<file path="config.mk">
export PLATFORM = asap7
export DESIGN_NAME = bus_trace_monitor
export DESIGN_NICKNAME = d
export VERILOG_FILES = /design/src/rtl/bus_mon_pkg.sv /design/src/rtl/sync_fifo.sv /design/src/rtl/bus_trace_monitor.sv
export SDC_FILE = /design/constraint.sdc
export NUM_CORES = 1
export LEC_CHECK = 0
export BUFFER_PORTS_ARGS = -buffer_cell BUFx3_ASAP7_75t_R
export CAP_MARGIN = 30
export CORE_MARGIN = 2
export CORE_UTILIZATION = 30
export CORNER = TC
export CTS_BUF_LIST = BUFx4_ASAP7_75t_R BUFx8_ASAP7_75t_R BUFx16f_ASAP7_75t_R
export CTS_CLUSTER_DIAMETER = 8
export DETAILED_ROUTE_END_ITERATION = 12
export HOLD_SLACK_MARGIN = 8.0
export SYNTH_ARGS = -nofsm -noshare
export SYNTH_HDL_FRONTEND = slang
export SYNTH_SLANG_ARGS = --single-unit
</file>
<file path="constraint.sdc">
# times in ps, capacitances in fF
create_clock -name clk -period 915 [get_ports clk]
set_clock_uncertainty 5 [all_clocks]
set_input_delay 183 -clock clk [delete_from_list [all_inputs] [get_ports clk]]
set_output_delay 183 -clock clk [all_outputs]
set_load 2 [all_outputs]
</file>
<file path="src/rtl/bus_mon_pkg.sv">
`default_nettype none
// +----------------------------------------------------------------------+
// | bus_mon_pkg : shared halt-cause codes and monitor state encoding      |
// | Rev 1.0                                                               |
// +----------------------------------------------------------------------+
package bus_mon_pkg;

  localparam logic [1:0] HALT_NONE    = 2'b00;
  localparam logic [1:0] HALT_STOP    = 2'b01;
  localparam logic [1:0] HALT_TIMEOUT = 2'b10;

  typedef enum logic [0:0] {
    RUN    = 1'b0,
    HALTED = 1'b1
  } mon_state_e;

endpackage
`default_nettype wire

</file>
<file path="src/rtl/sync_fifo.sv">
`default_nettype none
// +----------------------------------------------------------------------+
// | sync_fifo : async-reset first-word-fall-through FIFO with exact level |
// | Rev 1.0                                                               |
// +----------------------------------------------------------------------+
module sync_fifo #(
  parameter int WIDTH = 64,
  parameter int DEPTH = 8
) (
  input  logic                     clk_i,
  input  logic                     rst_i,
  input  logic                     push_i,
  input  logic [WIDTH-1:0]         wdata_i,
  input  logic                     pop_i,
  output logic [WIDTH-1:0]         rdata_o,
  output logic                     full_o,
  output logic                     empty_o,
  output logic [$clog2(DEPTH):0]   level_o
);

  localparam int PTR_W = $clog2(DEPTH);
  localparam int LVL_W = PTR_W + 1;

  logic [WIDTH-1:0] mem_q [DEPTH];
  logic [PTR_W-1:0] wr_ptr_q;
  logic [PTR_W-1:0] rd_ptr_q;
  logic [LVL_W-1:0] level_q;
  logic [LVL_W-1:0] level_d;
  logic             do_push;
  logic             do_pop;

  assign empty_o = (level_q == '0);
  assign full_o  = (level_q == LVL_W'(DEPTH));
  assign do_pop  = pop_i & ~empty_o;
  // A push into a full FIFO is legal when the head leaves on the same edge.
  assign do_push = push_i & (~full_o | do_pop);

  always_comb begin
    level_d = level_q;
    case ({do_push, do_pop})
      2'b10:   level_d = level_q + LVL_W'(1);
      2'b01:   level_d = level_q - LVL_W'(1);
      default: level_d = level_q;
    endcase
  end

  always_ff @(posedge clk_i or posedge rst_i) begin
    if (rst_i) begin
      wr_ptr_q <= '0;
      rd_ptr_q <= '0;
      level_q  <= '0;
    end else begin
      if (do_push) wr_ptr_q <= wr_ptr_q + PTR_W'(1);
      if (do_pop)  rd_ptr_q <= rd_ptr_q + PTR_W'(1);
      level_q <= level_d;
    end
  end

  always_ff @(posedge clk_i) begin
    if (do_push) mem_q[wr_ptr_q] <= wdata_i;
  end

  assign rdata_o = empty_o ? '0 : mem_q[rd_ptr_q];
  assign level_o = level_q;

endmodule
`default_nettype wire

</file>
<file path="src/rtl/bus_trace_monitor.sv">
`default_nettype none
// +----------------------------------------------------------------------+
// | bus_trace_monitor : traces MMIO-window stores, counts run cycles and  |
// | halts on a stop-address access or a cycle timeout                     |
// | Rev 1.0                                                               |
// +----------------------------------------------------------------------+
module bus_trace_monitor
  import bus_mon_pkg::*;
#(
  parameter int                ADDR_W    = 32,
  parameter int                DATA_W    = 32,
  parameter logic [ADDR_W-1:0] WIN_BASE  = 'h800,
  parameter logic [ADDR_W-1:0] WIN_MASK  = 'h800,
  parameter logic [ADDR_W-1:0] STOP_ADDR = 'hFFC,
  parameter int                TIMEOUT   = 4000,
  parameter int                DEPTH     = 8,
  parameter int                CNT_W     = 32
) (
  input  logic                   clk,
  input  logic                   reset,
  input  logic [ADDR_W-1:0]      address,
  input  logic [DATA_W-1:0]      data_out,
  input  logic                   we,
  output logic                   trace_valid,
  input  logic                   trace_ready,
  output logic [ADDR_W-1:0]      trace_addr,
  output logic [DATA_W-1:0]      trace_data,
  output logic [$clog2(DEPTH):0] fifo_level,
  output logic [CNT_W-1:0]       drop_cnt,
  output logic [CNT_W-1:0]       cycle_cnt,
  output logic                   halt,
  output logic [1:0]             halt_cause
);

  localparam bit               TO_EN   = (TIMEOUT != 0);
  localparam logic [CNT_W-1:0] TO_LAST = CNT_W'(TIMEOUT - 1);

  mon_state_e       state_q;
  logic             halt_q;
  logic [1:0]       cause_q;
  logic [CNT_W-1:0] cycle_cnt_q;
  logic [CNT_W-1:0] cycle_cnt_d;
  logic [CNT_W-1:0] drop_cnt_q;
  logic [CNT_W-1:0] drop_cnt_d;

  logic             running;
  logic             hit;
  logic             stop;
  logic             timeout;
  logic             pop;
  logic             push;
  logic             drop;
  logic             fifo_full;
  logic             fifo_empty;
  logic [ADDR_W+DATA_W-1:0] head;

  assign running = (state_q == RUN);
  assign hit     = running & we & ((address & WIN_MASK) == WIN_BASE);
  assign stop    = (address == STOP_ADDR);
  assign timeout = TO_EN & (cycle_cnt_q == TO_LAST);
  assign pop     = ~fifo_empty & trace_ready;
  assign push    = hit & (~fifo_full | pop);
  assign drop    = hit & fifo_full & ~pop;

  always_comb begin
    cycle_cnt_d = (&cycle_cnt_q) ? cycle_cnt_q : cycle_cnt_q + CNT_W'(1);
    drop_cnt_d  = drop_cnt_q;
    if (drop && !(&drop_cnt_q)) drop_cnt_d = drop_cnt_q + CNT_W'(1);
  end

  // HALTED is absorbing; only the asynchronous reset brings the monitor back to RUN.
  always_ff @(posedge clk or posedge reset) begin
    if (reset) begin
      state_q     <= RUN;
      halt_q      <= 1'b0;
      cause_q     <= HALT_NONE;
      cycle_cnt_q <= '0;
      drop_cnt_q  <= '0;
    end else begin
      case (state_q)
        RUN: begin
          cycle_cnt_q <= cycle_cnt_d;
          drop_cnt_q  <= drop_cnt_d;
          if (stop || timeout) begin
            state_q <= HALTED;
            halt_q  <= 1'b1;
            cause_q <= stop ? HALT_STOP : HALT_TIMEOUT;
          end
        end
        HALTED: begin
          state_q <= HALTED;
        end
        default: begin
          state_q <= HALTED;
        end
      endcase
    end
  end

  sync_fifo #(
    .WIDTH (ADDR_W + DATA_W),
    .DEPTH (DEPTH)
  ) u_fifo (
    .clk_i   (clk),
    .rst_i   (reset),
    .push_i  (push),
    .wdata_i ({address, data_out}),
    .pop_i   (trace_ready),
    .rdata_o (head),
    .full_o  (fifo_full),
    .empty_o (fifo_empty),
    .level_o (fifo_level)
  );

  assign trace_valid = ~fifo_empty;
  assign trace_addr  = head[ADDR_W+DATA_W-1:DATA_W];
  assign trace_data  = head[DATA_W-1:0];
  assign drop_cnt    = drop_cnt_q;
  assign cycle_cnt   = cycle_cnt_q;
  assign halt        = halt_q;
  assign halt_cause  = cause_q;

endmodule
`default_nettype wire

</file>
==> results of run 1 <==
[power by group]
group          total [uW]  switching, uW  internal, uW
clock                 656            323           333
sequential           1630            248          1380
combinational        1910            902          1010
total                4200           1470          2720
[per-layer routing]
layer  global-route usage  wire [microns]  vias to the layer above
M1                      -               -                    10800
M2                  0.170            4180                    15400
M3                  0.117            4050                     1342
M4                 0.0248            1020                      177
M5                 0.0196             412                        4
M6                      0               0                        0
M7                      0               0                        -
[path summary, 6_finish.rpt]
check / from / slack, ps / endpoint
setup / recovery: u_fifo.rd_ptr_q[0] / 189 / trace_data[29]
hold / removal: u_fifo.mem_q[7][43] / 46 / u_fifo.mem_q[7][43]
setup reg to reg: state_q / 384 / u_fifo.mem_q[1][22]
hold reg to reg: u_fifo.mem_q[7][43] / 46 / u_fifo.mem_q[7][43]
max in group asynchronous: reset / 725 / drop_cnt[29]
min in group asynchronous: reset / 115 / cycle_cnt[5]
[area by class of cell]
| cell class | instances | area (sq um) | area share |
|---|---|---|---|
| inverters | 345 | 15.2 | 0.0344 |
| well taps | 338 | 9.86 | 0.0223 |
| tie cells | 78 | 3.41 | 0.00772 |
| repair buffers | 241 | 24.0 | 0.0543 |
| clock inverters | 24 | 5.90 | 0.0134 |
| flip-flops and latches | 590 | 179 | 0.405 |
| multi-input cells | 1986 | 191 | 0.433 |
| clock buffers | 46 | 13.4 | 0.0304 |
[worst max-delay path, stage by stage (launching register included)]
cell and delay, ps:
DFFASRHQNx1 118, BUFx6f 56, BUFx10 43, NAND2x1 46, OA211x2 34, OR3x1 18, AND3x1 26, BUFx3 21
[registers in the layout, indices dropped and copies added (netlist names)]
register	cells
drop_cnt	32
u_fifo.rd_ptr_q	3
state_q	1
u_fifo.mem_q	512
cycle_cnt	32
u_fifo.wr_ptr_q	3
halt_cause	2
u_fifo.level_o	4
halt	1
[logic make-up (layout without fill, tap and decap cells)]
logic type,count (synthesis),in the layout,synth area share
AND/OR/NAND/NOR,1123,1123,0.251
flip-flops,590,590,0.440
adder cells (fa/ha/maj),1,1,0.000503
XOR/XNOR,60,60,0.0239
other,1,78,0.000108
buffers and inverters,629,656,0.0885
AO/OA/AOI/OAI,802,802,0.196
[per-stage QoR]
| stage | hold WS, ps | total power, uW | util | worst slack (ps) | instances |
|---|---|---|---|---|---|
| floorplan | 44.5 | 3210 | - | 479 | 3283 |
| global placement | 45.8 | 3560 | 0.314 | 315 | 3572 |
| detailed placement | 45.7 | 3580 | 0.316 | 309 | 3578 |
| CTS | 46.2 | 4220 | 0.330 | 221 | 3648 |
| global route | 47.9 | 4360 | 0.330 | 166 | 3648 |
| finish | 46.2 | 4200 | 0.330 | 189 | 3648 |
[layout by cell type, fill, tap and decap left out, types with 41 or more instances in the layout]
cell type    count
BUFx3          219
NOR2x1         333
INVx1          340
AND3x1          78
NAND2x1        327
AND4x1         127
OA21x2          73
AO21x1         448
OR3x1          171
XNOR2x2         53
BUFx16f         41
TIEHIx1         78
DFFASRHQNx1     78
OA211x2        267
DFFHQNx1       512
==> flow_summary.yaml, run 1 <==
setup_path:
  startpoint_type: "flip-flop"
  endpoint_kind: "primary output"
  rr_worst_depth: 6
  critPathKind: "flip-flop to primary output"
  critPathMaxFanout: 107
  required_ps: 727
  arrival_ps: 538
job:
  cap_violations: 0
routing:
  first_iter_violations: 746
  drc: 0
  viasPerCell: 7.60
  drt_pass1_iterations: 4
  routed_wl_mm: 9.67
  via_count: 27700
  wl_per_cell_microns: 2.65
  ant_nets: 0
floorplan:
  dieArea_sq_um: 1660
  die_w_microns: 40.8
  die_y_microns: 40.8
  initial_utilization: 0.303
  coreArea_sq_um: 1340
  ios: 204
  rows: 135
synth:
  synthTopCellsByCount: "512 x DFFHQNx1, 448 x AO21x1, 345 x INVx1"
  yosysMostFrequentCell: "DFFHQNx1"
  synth_top_area_frac: 0.368
  synthArstFlopShare: 0.132
  syn_area_sq_um: 406
  synth_top_flop_cell: "DFFHQNx1"
  ys_seq_area_frac: 0.440
  netlist.top_cell.by_area: "DFFHQNx1"
  ys_types: 33
  ys.warnings.count: 1
  syn_avg_cell_area_sq_um: 0.127
  ys_ff_latch: 590
  synthesis.instances: 3206
  synth_area_leaders: "DFFHQNx1 37%, AO21x1 9.6%, OA211x2 7.7%"
sta:
  fmax_ghz: 1.38
  hold_viol_final: 0
  period_share: 0.793
  max_slew_margin: 0.207
  period_needed_ps: 726
  slew_viol_final: 0
  rsz0062_at_grt: "no"
  worst_pin_slew_ps: 254
  report.final.setup_viol: 0
  fin_setup_tns_ps: 0
placed_design:
  place_congestion: 0.537
  port_buffers: 203
  dpl.hpwl_mm: 5.65
  place_area_sq_um: 423
global_routing:
  grt_first_pass_wirelength_mm: 14.2
  grt-ovfl-total: 0
  grt_start_max_net_pins: 131
  grt.total_usage: 0.0672
  grt_pass1_vias: 24100
finish:
  n_antenna_cell: 0
  fillers: 6144
  nNetsFinal: 3350
  design_area_sq_um: 442
  synthToLayoutAreaGrowth_pct: 8.82
  drive_above_1_share: 0.224
power_and_ir_drop:
  vdd_ir_drop_max_uv: 3740
  p_leak_uw: 0.358
  powerDensity_nw_per_um2: 9500
outcome:
  status: "finished clean"
cts:
  cts.sink_count: 590
  cts_setup_buffers: 0
  cts_resized: 0
  cts_root_buffer: "BUFx8"
  ctsHoldBuffers: 0
  htreeDepth: 2
  cts_made_buffers: 39
  clk_pin_slew_ps: 18
  clockBufferDepth: 3
  insertion_delay_ps: 96
  cts_tree: "built"
hold_path:
  min_path_type: "flip-flop to flip-flop"
  hold_path_depth: 1
Power figures use the tool's default switching activity.
==> run 2: changes to the inputs <==
clock period = 700 ps   (was 915 ps; I/O delays follow)
==> run 2 against run 1 <==
  * Power increased by 34%
  * Worst hold slack improved by 0.18 ps
  * Die area unchanged
  * Critical path depth decreased by 1
  * Clock-buffer cell count increased by 7
  * Sequential power increased by 31%
  * Cell area increased by 0.78%
  * Register-to-register slack got worse by 100 ps
  * Largest power group unchanged
  * Wire length increased by 3.2%
  * Sequential share of layout area decreased by 0.31 points
  * Utilization increased by 0.26 points
==> flow_summary.yaml, run 2 (synthesis results as in run 1) <==
setup_path:
  endpoint_kind: "primary output"
  arrival_ps: 522
  critPathKind: "flip-flop to primary output"
  critPathMaxFanout: 134
  crit_path_start: "u_fifo.rd_ptr_q[0]"
  required_ps: 555
  rr_worst_depth: 6
  reg2reg_from: "state_q"
  startpoint_type: "flip-flop"
finish:
  nNetsFinal: 3365
  final_util: 0.333
  fillers: 6154
  regArea_sq_um: 179
  design_area_sq_um: 445
  layout_commonest_cell: "DFFHQNx1"
  drive_above_1_share: 0.230
  final_cell_mix: "512 x DFFHQNx1, 448 x AO21x1, 340 x INVx1"
  multi_input_area_sq_um: 191
  synthToLayoutAreaGrowth_pct: 9.67
  largest_register_ff_count: 512
  regMostFlops: "u_fifo.mem_q"
  n_antenna_cell: 0
global_routing:
  use_m3: 0.124
  grt-ovfl-total: 0
  busiest_layer: "M2"
  grt.total_usage: 0.0691
  grt_use_m4: 0.0247
  grt_first_pass_wirelength_mm: 14.6
  grt_start_max_net_pins: 135
  grt_pass1_vias: 24400
  grt.m2_usage: 0.173
cts:
  ctsHoldBuffers: 0
  cts_resized: 0
  cts_setup_buffers: 0
  cts_made_buffers: 46
  cts.sink_count: 590
  cts_tree: "built"
  clockBufferDepth: 3
  cts_root_buffer: "BUFx8"
  htreeDepth: 2
  insertion_delay_ps: 106
  clk_pin_slew_ps: 17
floorplan:
  die_y_microns: 40.8
  coreArea_sq_um: 1340
  ios: 204
  rows: 135
  dieArea_sq_um: 1660
  initial_utilization: 0.303
  die_w_microns: 40.8
routing:
  routed_wl_mm: 9.97
  wl_per_cell_microns: 2.72
  via_count: 28300
  first_iter_violations: 755
  m4_length_mm: 1.05
  drt_pass1_iterations: 4
  viasPerCell: 7.69
  ant_nets: 0
  wl_m2_mm: 4.29
  wl_m3_mm: 4.29
  drc: 0
job:
  cap_violations: 0
hold_path:
  min_from: "u_fifo.mem_q[3][43]"
  hold_path_depth: 1
  min_path_type: "flip-flop to flip-flop"
sta:
  fmax_ghz: 1.50
  rsz0062_at_grt: "no"
  period_share: 0.953
  fin_ws_ps: 32.6
  fin_setup_tns_ps: 0
  worst_pin_slew_ps: 319
  hold_viol_final: 0
  report.final.setup_viol: 0
  slew_viol_final: 0
  period_needed_ps: 667
  max_slew_margin: 0.00290
placed_design:
  dpl.hpwl_mm: 5.77
  place_congestion: 0.534
  post-place-ws_ps: 194
  place_area_sq_um: 422
  port_buffers: 203
power_and_ir_drop:
  powerDensity_nw_per_um2: 12600
  vdd_ir_drop_max_uv: 4050
  p_leak_uw: 0.363
outcome:
  status: "finished clean"
-- run 2: cell types whose count changed in the layout (fill, tap and decap cells not counted), moves of 2 or more --
| cell | before | now |
|---|---|---|
| CKINVDCx14 | 0 | 3 |
| BUFx24 | 3 | 0 |
| BUFx6f | 12 | 20 |
| BUFx16f | 41 | 45 |
| CKINVDCx6p67 | 5 | 2 |
| CKINVDCx10 | 2 | 0 |
| CKINVDCx5p33 | 1 | 5 |
| INVx8 | 1 | 4 |
| BUFx3 | 219 | 225 |
-- run 2: worst paths after layout --
check	endpoint	slack, ps
min in group asynchronous	drop_cnt[18]	70
min reg2reg	u_fifo.mem_q[3][43]	46
max	trace_addr[28]	33
max reg2reg	u_fifo.mem_q[1][19]	279
min	u_fifo.mem_q[3][43]	46
max in group asynchronous	u_fifo.rd_ptr_q[0]	479
-- run 2: through the flow --
stage               hold slack (ps)  cells  total power [uW]
floorplan                      44.5   3283              4190
global placement               46.2   3586              4660
detailed placement             46.1   3586              4670
CTS                            46.5   3672              5650
global route                   46.8   3672              5830
finish                         46.4   3672              5620
-- run 2: critical path, stage by stage, from the launching register on --
cell and delay [ps]:
DFFASRHQNx1 108, BUFx10 61, NAND2x1 52, OA211x2 35, OR3x1 19, AND3x1 28, BUFx3 22
-- run 2: routing by layer --
metal,share of wire,up-vias
M7,0,-
M6,0,0
M5,0.035,4
M4,0.10,167
M3,0.43,1399
M2,0.43,15900
M1,-,10800
-- run 2: report_power, final --
| group | switching [uW] | internal (uW) | leakage [uW] |
|---|---|---|---|
| sequential | 327 | 1800 | 0.130 |
| clock | 469 | 516 | 0.0310 |
| combinational | 1180 | 1320 | 0.202 |
-- run 2: cell type report --
class / count / share of cell area
clock buffers: 53 / 0.0352
tie cells: 78 / 0.00766
well taps: 338 / 0.0221
inverters: 345 / 0.0341
flip-flops and latches: 590 / 0.402
clock inverters: 33 / 0.0172
repair buffers: 249 / 0.0526
multi-input cells: 1986 / 0.429
==> run 3: changes to the inputs <==
CELL_PAD_IN_SITES_DETAIL_PLACEMENT = 0   (was unset)
CELL_PAD_IN_SITES_GLOBAL_PLACEMENT = 1   (was unset)
CTS_CLUSTER_SIZE = 40   (was unset)
PLACE_DENSITY_LB_ADDON = 0.1   (was unset)
clock period = 790 ps   (was 700 ps; I/O delays follow)
==> run 3 against run 2 <==
  * Non-clock buffer count shrank 9
  * Sequential power shrank 12%
  * Clock power is essentially flat
  * First-iteration DRC count shrank 19%
  * Sequential cell count is the same
  * Largest power group unchanged
==> flow_summary.yaml, run 3 (synthesis results as in run 1) <==
finish:
  nNetsFinal: 3365
  n_antenna_cell: 0
  regMostFlops: "u_fifo.mem_q"
  final_cell_mix: "512 x DFFHQNx1, 448 x AO21x1, 340 x INVx1"
  layout_commonest_cell: "DFFHQNx1"
  design_area_sq_um: 451
  final_util: 0.337
  synthToLayoutAreaGrowth_pct: 11.1
  largest_register_ff_count: 512
  drive_above_1_share: 0.232
sta:
  max_slew_margin: 0.107
  hold_ws_ps: 47.0
  fin_setup_tns_ps: 0
  rsz0062_at_grt: "no"
  worst_pin_slew_ps: 286
  period_needed_ps: 678
  fmax_ghz: 1.47
  report.final.setup_viol: 0
  hold_viol_final: 0
  slew_viol_final: 0
  period_share: 0.859
global_routing:
  grt_start_max_net_pins: 153
  grt.total_usage: 0.0746
  grt_pass1_vias: 25800
  grt_first_pass_wirelength_mm: 15.7
  grt-ovfl-total: 0
setup_path:
  cp_num_buf_inv: 3
  slowest_delay_ps: 87
  crit-reg2reg-capture: "u_fifo.mem_q[4][36]"
  slowest_stage: "OA211x2"
  rr_worst_depth: 6
  critPathMaxFanout: 76
  cp_top_family: "buffers and inverters"
  critPathKind: "flip-flop to primary output"
  ff2ff_setup_slack_ps: 353
  arrival_ps: 516
  required_ps: 627
  startpoint_type: "flip-flop"
  endpoint_kind: "primary output"
  reg2reg_from: "state_q"
  crit_chain: "INVx3 > BUFx6f > OA211x2 > OR3x1 > AND3x1 > BUFx3"
routing:
  wl_m3_mm: 4.98
  wl_per_cell_microns: 2.90
  routed_wl_mm: 10.7
  viasPerCell: 7.63
  wl_m2_mm: 4.64
  drt_pass1_iterations: 4
  first_iter_violations: 609
  m4_length_microns: 747
  drc: 0
  via_count: 28100
  ant_nets: 0
hold_path:
  min_path_type: "flip-flop to flip-flop"
  hold_end: "u_fifo.mem_q[7][43]"
  hold_path_depth: 1
  min_from: "u_fifo.mem_q[7][43]"
power_and_ir_drop:
  power.total_uw: 5130
  internal-power_uw: 3340
  p_sw_frac: 0.349
  p_comb_frac: 0.437
  vdd_ir_drop_max_uv: 3960
  p_leak_uw: 0.369
  powerDensity_nw_per_um2: 11400
  p_switching_uw: 1790
  clkPwrFrac: 0.196
  p_seq_frac: 0.367
floorplan:
  dieArea_sq_um: 1660
  rows: 135
  ios: 204
  initial_utilization: 0.303
  die_w_microns: 40.8
  die_y_microns: 40.8
  coreArea_sq_um: 1340
cts:
  htreeDepth: 2
  insertion_delay_ps: 108
  cts_made_buffers: 55
  cts_root_buffer: "BUFx8"
  cts_resized: 0
  cts_setup_buffers: 0
  cts.sink_count: 590
  clockBufferDepth: 3
  clk_pin_slew_ps: 16
  ctsHoldBuffers: 0
  cts_tree: "built"
outcome:
  status: "finished clean"
placed_design:
  port_buffers: 203
  dpl.hpwl_mm: 6.10
  place_congestion: 0.529
  place_area_sq_um: 422
job:
  cap_violations: 0
==> run 3: power groups by stage <==
stage | Combinational [uW] | Sequential, uW | Clock, uW
6_report | 2240 | 1880 | 1010
2_1_floorplan | 1830 | 1880 | 0
5_1_grt | 2380 | 1910 | 1050
3_3_place_gp | 2230 | 1910 | 0
4_1_cts | 2260 | 1890 | 1020
3_5_place_dp | 2250 | 1910 | 0
==> run 3: how the worst max path moves through the flow <==
stage	startpoint	end	slack, ps	cells past startpoint
after floorplan	u_fifo.rd_ptr_q[0]	trace_addr[22]	379	7
after global placement	u_fifo.rd_ptr_q[1]	trace_data[3]	245	6
after detailed placement	u_fifo.rd_ptr_q[1]	trace_data[3]	244	6
after CTS	u_fifo.rd_ptr_q[1]	trace_data[3]	120	6
after global routing	u_fifo.rd_ptr_q[1]	trace_data[3]	83	6
final	u_fifo.rd_ptr_q[1]	trace_data[3]	112	6
==> run 3: per-layer routing <==
layer	part of all wire	GRT usage	vias up
M1	-	-	10800
M4	0.070	0.0205	213
M3	0.47	0.147	1136
M2	0.43	0.180	15900
M5	0.030	0.0155	0
M6	0	0	0
M7	0	0	-
==> run 3: stage by stage <==
stage | worst slack, ps | cells
final | 112 | 3680
after global routing | 82.7 | 3680
after CTS | 120 | 3678
after detailed placement | 244 | 3575
after global placement | 245 | 3573
after floorplan | 379 | 3283
==> run 3: final cells by class <==
cell class                      instances  area [sq um]
Clock inverter                         39          9.32
Fill cell                            6202           887
Multi-Input combinational cell       1986           191
Inverter                              345          15.2
Sequential cell                       590           179
Clock buffer                           64          19.4
Timing Repair Buffer                  240          23.7
Tie cell                               78          3.41
Tap cell                              338          9.86
